## config.mk

```make
export PLATFORM = asap7
export DESIGN_NAME = pipe_ctrl
export DESIGN_NICKNAME = d
export VERILOG_FILES = /design/src/rtl/pipe_ctrl.sv
export SDC_FILE = /design/constraint.sdc
export NUM_CORES = 1
export LEC_CHECK = 0
export ABC_AREA = 1
export BUFFER_PORTS_ARGS = -buffer_cell BUFx2_ASAP7_75t_R
export CAP_MARGIN = 10
export CORE_UTILIZATION = 40
export CORNER = BC
export CTS_CLUSTER_DIAMETER = 25
export DETAILED_ROUTE_END_ITERATION = 7
export GPL_ROUTABILITY_DRIVEN = 0
export PLACE_DENSITY = 0.67
export SKIP_CTS_REPAIR_TIMING = 1
export SYNTH_ARGS = -nofsm -noshare
export SYNTH_HDL_FRONTEND = slang
export SYNTH_SLANG_ARGS = --single-unit
```

## constraint.sdc

```tcl
# times in ps, capacitances in fF
create_clock -name CLK -period 440 [get_ports CLK]
set_input_delay 66 -clock CLK [delete_from_list [all_inputs] [get_ports CLK]]
set_output_delay 66 -clock CLK [all_outputs]
set_load 5 [all_outputs]
```

## src/rtl/pipe_ctrl.sv

```systemverilog
// Stall/flush/halt controller for an NSTAGE-deep in-order pipeline of DW-bit latches.
// Define PIPE_PERF_CNT_EN to add the stall_cnt / flush_cnt performance counters.
module pipe_ctrl #(
  parameter int NSTAGE       = 4,
  parameter int DW           = 32,
  parameter int FLUSH_STAGES = 2
) (
  input  logic              CLK,
  input  logic              RST,
  input  logic              ihit,
  input  logic              dhit,
  input  logic              mem_req,
  input  logic              flush,
  input  logic              halt_in,
  input  logic [DW-1:0]     in_data,
  output logic              pc_wen,
  output logic [NSTAGE-1:0] stage_en,
  output logic [NSTAGE-1:0] stage_valid,
  output logic [DW-1:0]     out_data,
  output logic              halted
`ifdef PIPE_PERF_CNT_EN
  ,
  output logic [31:0]       stall_cnt,
  output logic [31:0]       flush_cnt
`endif
);

  // state | meaning
  // RUN   | pipeline advancing normally
  // DWAIT | memory stage waiting on dhit; stages 0..NSTAGE-2 frozen
  // HALT  | halt retired; everything frozen until RST
  typedef enum logic [1:0] {RUN, DWAIT, HALT} state_t;

  localparam logic [NSTAGE-1:0] FLUSH_MASK = NSTAGE'((1 << FLUSH_STAGES) - 1);

  state_t      state;
  logic [DW-1:0] data_q [NSTAGE];
  logic        flush_pend;
  logic        stall;
  logic        halt_req;
  logic        active;
  logic        advance;
  logic        flush_apply;
  logic        load0;

  always_comb begin
    stall       = stage_valid[NSTAGE-2] & mem_req & ~dhit;
    halt_req    = halt_in & stage_valid[NSTAGE-1];
    active      = ~RST & (state != HALT) & ~halt_req;
    advance     = active & ~stall;
    flush_apply = advance & (flush | flush_pend);
    load0       = ihit & ~flush_apply;
    pc_wen      = advance & (ihit | flush_apply);
    if (advance)
      stage_en = '1;
    else if (active)
      stage_en = {1'b1, {(NSTAGE-1){1'b0}}};
    else
      stage_en = '0;
  end

  assign out_data = data_q[NSTAGE-1];

  always_ff @(posedge CLK or posedge RST) begin
    if (RST) begin
      state       <= RUN;
      stage_valid <= '0;
      for (int k = 0; k < NSTAGE; k++) data_q[k] <= '0;
      flush_pend  <= 1'b0;
      halted      <= 1'b0;
`ifdef PIPE_PERF_CNT_EN
      stall_cnt   <= '0;
      flush_cnt   <= '0;
`endif
    end else begin
      case (state)
        RUN, DWAIT: begin
          if (halt_req) begin
            state  <= HALT;
            halted <= 1'b1;
          end else if (stall) begin
            // Freeze: last stage drains as a bubble, its payload is kept.
            state                   <= DWAIT;
            stage_valid[NSTAGE-1]   <= 1'b0;
            if (flush) flush_pend   <= 1'b1;
`ifdef PIPE_PERF_CNT_EN
            stall_cnt <= stall_cnt + 32'd1;
`endif
          end else begin
            state      <= RUN;
            flush_pend <= 1'b0;
            for (int k = 1; k < NSTAGE; k++) begin
              data_q[k]      <= data_q[k-1];
              stage_valid[k] <= stage_valid[k-1] & ~(flush_apply & FLUSH_MASK[k]);
            end
            stage_valid[0] <= load0;
            if (load0) data_q[0] <= in_data;
`ifdef PIPE_PERF_CNT_EN
            if (flush_apply) flush_cnt <= flush_cnt + 32'd1;
`endif
          end
        end
        HALT: begin
          halted <= 1'b1;
        end
        default: begin
          state <= RUN;
        end
      endcase
    end
  end

endmodule

```

==> results of run 1 <==
-- synth_stat cells, drive strengths merged --
cell type / n / area, um^2
TIEHI: 1 / 0.0437
OAI21: 63 / 7.35
INV: 83 / 3.70
DFFASRHQN: 136 / 51.6
NAND2: 38 / 3.50
AO22: 1 / 0.131
NOR2: 76 / 6.77
OAI22: 2 / 0.292
AO21: 99 / 8.66
NAND3: 33 / 5.29
OA211: 1 / 0.117
BUF: 71 / 5.83
NOR3: 1 / 0.160
AOI21: 1 / 0.117
-- worst paths after layout --
path                                start           to  slack (ps)  depth (start not counted)
hold / removal                in_data[21]  data_q[117]          20                          3
min in group asynchronous             RST   data_q[33]          34                          3
setup reg to reg           stage_valid[3]   data_q[92]         147                          6
hold reg to reg                data_q[85]   data_q[53]          36                          1
setup / recovery           stage_valid[2]       pc_wen         132                          6
max in group asynchronous             RST  data_q[113]         316                          3
-- worst max-delay path, delay by kind of cell, from the launching register on --
family	cells	cell delay, ps
AOI/OAI and AO/OA	1	16
buffers and inverters	2	37
and+or+nand+nor	3	78
DFF	1	44
-- sequential cells by signal (all words and copies together), names as in the netlist --
register     count
state            2
stage_valid      4
halted           1
flush_pend       1
out_data        32
data_q          96
-- power by group --
group	internal [mW]	leakage, nW	switching (mW)	total [mW]
logic	0.00659	34.1	0.0250	0.0316
registers	0.323	15.5	0	0.323
clock network	0.329	4.94	0.170	0.499
-- layout by cell type (no fill, tap or decap), types with 3 or more instances in the layout --
cell type    count
DFFASRHQNx1    136
TIEHIx1        136
AO21x1          99
BUFx2           83
INVx1           79
NOR2x1          74
OAI21x1         63
NAND2x1         35
NAND3x1         33
BUFx10          16
BUFx12           5
NAND2x2          3
BUFx8            3
BUFx6f           3
-- area by class of cell --
type | count | share of cell area (%)
well taps | 112 | 3.01
multi-input cells | 315 | 29.8
tie cells | 136 | 5.48
inverters | 83 | 3.42
repair buffers | 85 | 5.93
flip-flops and latches | 136 | 47.5
clock buffers | 28 | 4.86
-- per-layer routing --
| layer | share of wire, % | global-route usage (%) | vias to the layer above |
|---|---|---|---|
| M7 | 0 | 0 | - |
| M6 | 0 | 0 | 0 |
| M5 | 3.6 | 2.16 | 0 |
| M4 | 6.6 | 2.28 | 62 |
| M3 | 45 | 10.7 | 200 |
| M2 | 44 | 16.3 | 2956 |
| M1 | - | - | 2075 |
-- cells by family (layout without fill, tap and decap cells) --
| kind of cell | count (synthesis) | in the layout | share of synthesized area, % |
|---|---|---|---|
| AOI/OAI and AO/OA | 167 | 167 | 17.8 |
| buffers and inverters | 154 | 196 | 10.2 |
| DFF | 136 | 136 | 55.1 |
| other | 1 | 136 | 0.0468 |
| and+or+nand+nor | 148 | 148 | 16.8 |
-- metrics by stage --
step / cell area, um^2 / hold slack, ps / power [mW] / utilization (%)
finish: 109 / 20.1 / 0.853 / 47.2
CTS: 109 / 18.0 / 0.858 / 47.2
floorplan: 99.4 / 36.0 / 0.350 / -
detailed placement: 103 / 37.3 / 0.361 / 44.9
global placement: 103 / 37.6 / 0.361 / 44.9
global route: 109 / 17.2 / 0.876 / 47.2
==> results.toml, run 1 <==
[outcome]
status = "finished clean"

[floorplan]
initial_utilization_pct = 40.6
die_area_um2 = 299
die_w_um = 17.3
core-area_um2 = 230
die_height_um = 17.3
io-pin-count = 81
rows = 56

[drt]
drt_iter0_markers = 197
wl_m3_um = 674
first_pass_iters = 3
ant_nets = 0
wl_mm = 1.49
drt-m2-wl_um = 657
routedWlPerCell_um = 1.66
drc = 0
wl_m4_um = 98
vias_per_cell = 5.91
vias = 5293

[clocking]
clk_pin_slew_ps = 11
cts_max_path_buffers = 2
clock-root-buffer = "BUFx4"
cts_sinks = 136
clk_latency_ps = 61
h-tree-depth = 4
cts_tree = "built"
cts-buffers-inserted = 17

[synth]
synth_area_um2 = 93.5
ys_warn_count = 1
syn_area_per_cell_um2 = 0.154
netlist_instances = 606
synth_cell_types = 21
synth-seq-cells = 136
seq_area_frac_synth_pct = 55.1

[sta]
rsz0062_at_grt = "no"
setup_slack_ps = 132
worst_pin_slew_ps = 271
final-setup-viol-count = 0
fin_crit_sh_pct = 70.0
period_needed_ps = 308
clock.fmax_mhz = 3250
fin_skew_ps = 3.31
maxSlewViolCount = 0
slew_headroom_pct = 15.4
finalHoldViolations = 0
final.setup.tns_ps = 0

[finish]
multi_input_area_um2 = 32.4
area_delta_synth_final_pct = 16.1
layoutNonFillerInstCount = 895
fillerInstances = 1181
n_antenna_cell = 0
final_nets = 813
drive_gt1_share_pct = 15.7
register_area_um2 = 51.6

[critical_path]
crit_required_ps = 374
worstSetupStartpointType = "register"
critical_path.cell_chain = "NOR2x1, NAND2x2, INVx3, NOR2x1, AO21x1, BUFx2"
path_max_fanout = 33
cp-end-kind = "output port"
cp.arrival_ps = 242
criticalPathCategory = "register to output port"
cpPeakStageDelay_ps = 45
cpMaxStageDelayCell = "NAND2x2"
path_common_cell = "NOR2x1"

[global_routing]
track_usage_pct = 6.30
grt_pass1_wl_mm = 2.46
grt_overflow = 0
grt_max_degree = 137
grt_pass1_vias = 4852

[placement]
hpwl_mm = 1.02
dp_worst_setup_slack_ps = 137
port-buffer-count = 80
dp.cells = 867

[worst_hold_path]
hold_path.class = "input pin to register"

[power]
powerDensity_nw_per_um2 = 7860
vdd_ir_drop_max_mv = 2.65
leakage_nw = 54.6

[run]
drv_cap = 0
(Power assumes the default switching activity.)
==> run 2: changes to the inputs <==
clock period = 310 ps   (was 440 ps; I/O delays follow)
==> results.toml, run 2 (synthesized netlist as in run 1, its figures left out) <==
[outcome]
status = "finished clean"

[finish]
final_nets = 852
layoutNonFillerInstCount = 934
largest_register = "data_q"
stdcell_area_um2 = 112
n_antenna_cell = 0
mostFrequentLayoutCells = "136 x DFFASRHQNx1, 136 x TIEHIx1, 113 x BUFx2"
largest_reg_flops = 96
area_delta_synth_final_pct = 19.3
drive_gt1_share_pct = 19.7
fillerInstances = 1220

[sta]
fin_hold_ws_ps = 1.61
period_needed_ps = 289
final.setup.tns_ps = 0
finalHoldViolations = 0
maxSlewViolCount = 0
final-setup-viol-count = 0
clock.fmax_mhz = 3460
fin_skew_ps = 3.35
rsz0062_at_grt = "no"
slew_headroom_pct = 3.51
fin_crit_sh_pct = 93.2
worst_pin_slew_ps = 309

[power]
vdd_ir_drop_max_mv = 3.67
powerDensity_nw_per_um2 = 10700
leakage_nw = 57.3

[clocking]
cts-buffers-inserted = 17
clk_pin_slew_ps = 10
cts_sinks = 136
cts_tree = "built"
cts_max_path_buffers = 2
h-tree-depth = 4
clock-root-buffer = "BUFx4"
clk_latency_ps = 61

[critical_path]
r2r_end = "data_q[120]"
rr_worst_depth = 7
cp-end-kind = "output port"
criticalPathCategory = "register to output port"
path_common_cell = "NOR2x1"
worstSetupStartpointType = "register"
cpMaxStageDelayCell = "DFFASRHQNx1"
cp.arrival_ps = 242
critical_path.cell_chain = "NOR2x1, NAND2x2, INVx3, NOR2x1, AO21x1, BUFx2"
path_max_fanout = 33
r2r-start = "stage_valid[2]"
cp_num_cells = 6
worstPathBufferInverterCount = 2
critPathTopFamily = "simple AND/OR/NAND/NOR gates"
rrSetupSlack_ps = 59
cpPeakStageDelay_ps = 44
crit_start = "stage_valid[2]"
crit_required_ps = 264

[worst_hold_path]
hold_path.class = "input pin to register"
holdCritStartpoint = "in_data[11]"
min_path_cells = 3
min_to = "data_q[107]"

[placement]
placed_cell_area_um2 = 104
dp.cells = 876
hpwl_mm = 1.02
port-buffer-count = 80

[drt]
vias = 5354
routedWlPerCell_um = 1.57
wl_mm = 1.47
first_pass_iters = 3
drt_iter0_markers = 120
vias_per_cell = 5.73
drc = 0
ant_nets = 0

[global_routing]
grt_util_m3_pct = 10.7
track_usage_pct = 6.22
grt_busiest_layer = "M2"
use_m4_pct = 2.44
grt_pass1_vias = 4767
grt_max_degree = 137
grt_overflow = 0
m2_usage_pct = 15.5
grt_pass1_wl_mm = 2.40

[floorplan]
initial_utilization_pct = 40.6
rows = 56
die_area_um2 = 299
io-pin-count = 81
die_height_um = 17.3
core-area_um2 = 230
die_w_um = 17.3

[run]
drv_cap = 0
==> run 2: worst max-delay path by stage <==
stage	slack (ps)	to
after global routing	11	pc_wen
after floorplan	29	data_q[100]
after CTS	19	pc_wen
after global placement	55	data_q[110]
after detailed placement	54	data_q[113]
final	21	pc_wen
==> run 2: stage by stage <==
step / total power [mW] / utilization, % / setup slack (ps)
2_1_floorplan: 0.495 / - / 29.3
3_3_place_gp: 0.513 / 45.3 / 54.8
3_5_place_dp: 0.513 / 45.3 / 54.3
4_1_cts: 1.19 / 47.5 / 19.4
5_1_grt: 1.22 / 48.4 / 10.7
6_report: 1.19 / 48.4 / 21.2
==> run 2: power breakdown <==
part | switching, mW | internal, mW
logic | 0.0375 | 0.0156
registers | 0 | 0.459
clock network | 0.238 | 0.440
==> run 2: worst register-to-register path, stage delays in order, from the launching register on <==
cell and delay [ps]:
DFFASRHQNx1 44, NOR2x1 16, NAND2x2 41, INVx3 27
NOR3x1 15, BUFx3 41, OAI21x1 38, NAND2x1 13
==> run 2: cell type report <==
type | instances | area [um^2] | area share, %
Timing Repair Buffer | 124 | 9.59 | 8.60
Inverter | 83 | 3.72 | 3.33
Sequential cell | 136 | 51.6 | 46.2
Multi-Input combinational cell | 315 | 32.4 | 29.0
Clock inverter | 1 | 0.0729 | 0.0654
Tie cell | 136 | 5.95 | 5.33
Tap cell | 112 | 3.27 | 2.93
Clock buffer | 27 | 4.99 | 4.47
==> run 2: layer usage <==
| metal | share of wire [%] | routed length, um |
|---|---|---|
| M7 | 0 | 0 |
| M6 | 0 | 0 |
| M5 | 3.9 | 57 |
| M4 | 7.2 | 106 |
| M3 | 45 | 667 |
| M2 | 43 | 636 |
==> run 3: changes to the inputs <==
GPL_TIMING_DRIVEN = 0   (was not set)
==> results.toml, run 3 (synthesized netlist as in run 1, its figures left out) <==
[outcome]
status = "finished clean"

[floorplan]
core-area_um2 = 230
die_area_um2 = 299
die_w_um = 17.3
rows = 56
die_height_um = 17.3
io-pin-count = 81
initial_utilization_pct = 40.6

[sta]
clock.fmax_mhz = 3360
final-setup-viol-count = 0
worst_pin_slew_ps = 125
setup_slack_ps = 12.6
period_needed_ps = 297
fin_crit_sh_pct = 95.9
maxSlewViolCount = 0
finalHoldViolations = 0
rsz0062_at_grt = "no"
slew_headroom_pct = 60.8
fin_skew_ps = 3.47
final.setup.tns_ps = 0
fin_hold_ws_ps = 3.92

[power]
leakage_nw = 62.7
vdd_ir_drop_max_mv = 3.54
clock_power_share_pct = 57.7
powerDensity_nw_per_um2 = 10400
switching_share_pct = 25.6
pwr-share-comb_pct = 4.6
p_seq_share_pct = 37.6
power_mw = 1.21
intPower_mw = 0.903
p_sw_mw = 0.310

[clocking]
h-tree-depth = 4
clk_pin_slew_ps = 11
cts-buffers-inserted = 17
clk_latency_ps = 62
clock-root-buffer = "BUFx4"
cts_sinks = 136
cts_tree = "built"
cts_max_path_buffers = 2

[run]
drv_cap = 0

[worst_hold_path]
hold_path.class = "input pin to register"

[finish]
final_common_cell = "BUFx2"
largest_register = "data_q"
drive_gt1_share_pct = 25.6
final_nets = 912
mostFrequentLayoutCells = "163 x BUFx2, 136 x DFFASRHQNx1, 136 x TIEHIx1"
register_area_um2 = 51.6
fillerInstances = 1209
n_antenna_cell = 0
stdcell_area_um2 = 117
area_delta_synth_final_pct = 25.0
multi_input_area_um2 = 32.5
largest_reg_flops = 96

[drt]
routedWlPerCell_um = 1.57
wl_mm = 1.57
first_pass_iters = 3
drc = 0
wl_m4_um = 116
vias = 5732
vias_per_cell = 5.74
wl_m3_um = 757
ant_nets = 0
drt-m2-wl_um = 635
drt_iter0_markers = 138

[critical_path]
cp.arrival_ps = 251
path_max_fanout = 10
criticalPathCategory = "register to output port"
worstSetupStartpointType = "register"
crit_required_ps = 264
cp-end-kind = "output port"

[global_routing]
grt_overflow = 0
grt_pass1_wl_mm = 2.54
track_usage_pct = 6.63
grt_max_degree = 50
grt_pass1_vias = 5091

[placement]
dp_worst_setup_slack_ps = 54.6
placed_cell_area_um2 = 109
port-buffer-count = 80
hpwl_mm = 1.18
run 3: per-stage QoR:
stage / instances / utilization, %
final: 998 / 50.8
after global routing: 998 / 50.8
after CTS: 967 / 49.7
after detailed placement: 935 / 47.4
after global placement: 933 / 47.1
after floorplan: 741 / -
run 3: metal layers:
metal	up-vias	global-route usage (%)	share of wire, %
M1	2276	-	-
M2	3122	15.8	40
M3	258	12.5	48
M4	76	1.88	7.4
M5	0	2.64	3.8
M6	0	0	0
M7	-	0	0
run 3: path summary, 6_finish.rpt:
check	cells past startpoint	to	slack, ps	from
worst max-delay path	7	pc_wen	13	state[1]
worst min-delay path	3	data_q[125]	4	in_data[29]
worst max register to register	7	data_q[80]	112	stage_valid[2]
worst min register to register	1	data_q[50]	36	data_q[82]
max in group asynchronous	3	data_q[44]	223	RST
min in group asynchronous	2	state[1]	6	RST
run 3: critical path, stage by stage (launching register included):
cell and delay (ps):
DFFASRHQNx1 51, INVx1 15, AOI21x1 9, NAND2x1 19, NOR3x2 26, BUFx4f 28, AO21x1 18, BUFx2 19
run 3: final cells by class:
| class | count | share of cell area (%) |
|---|---|---|
| plain buffers | 71 | 4.99 |
| inverters | 83 | 3.18 |
| flip-flops and latches | 136 | 44.1 |
| well taps | 112 | 2.79 |
| clock inverters | 9 | 0.624 |
| clock buffers | 23 | 3.93 |
| repair buffers | 113 | 7.47 |
| tie cells | 136 | 5.09 |
| multi-input cells | 315 | 27.8 |
run 3: power groups by stage:
stage / registers, mW / logic, mW / clock network (mW)
after CTS: 0.457 / 0.0475 / 0.707
after global routing: 0.456 / 0.0604 / 0.726
after detailed placement: 0.467 / 0.0475 / 0
after global placement: 0.469 / 0.0436 / 0
final: 0.457 / 0.0564 / 0.700
after floorplan: 0.468 / 0.0271 / 0
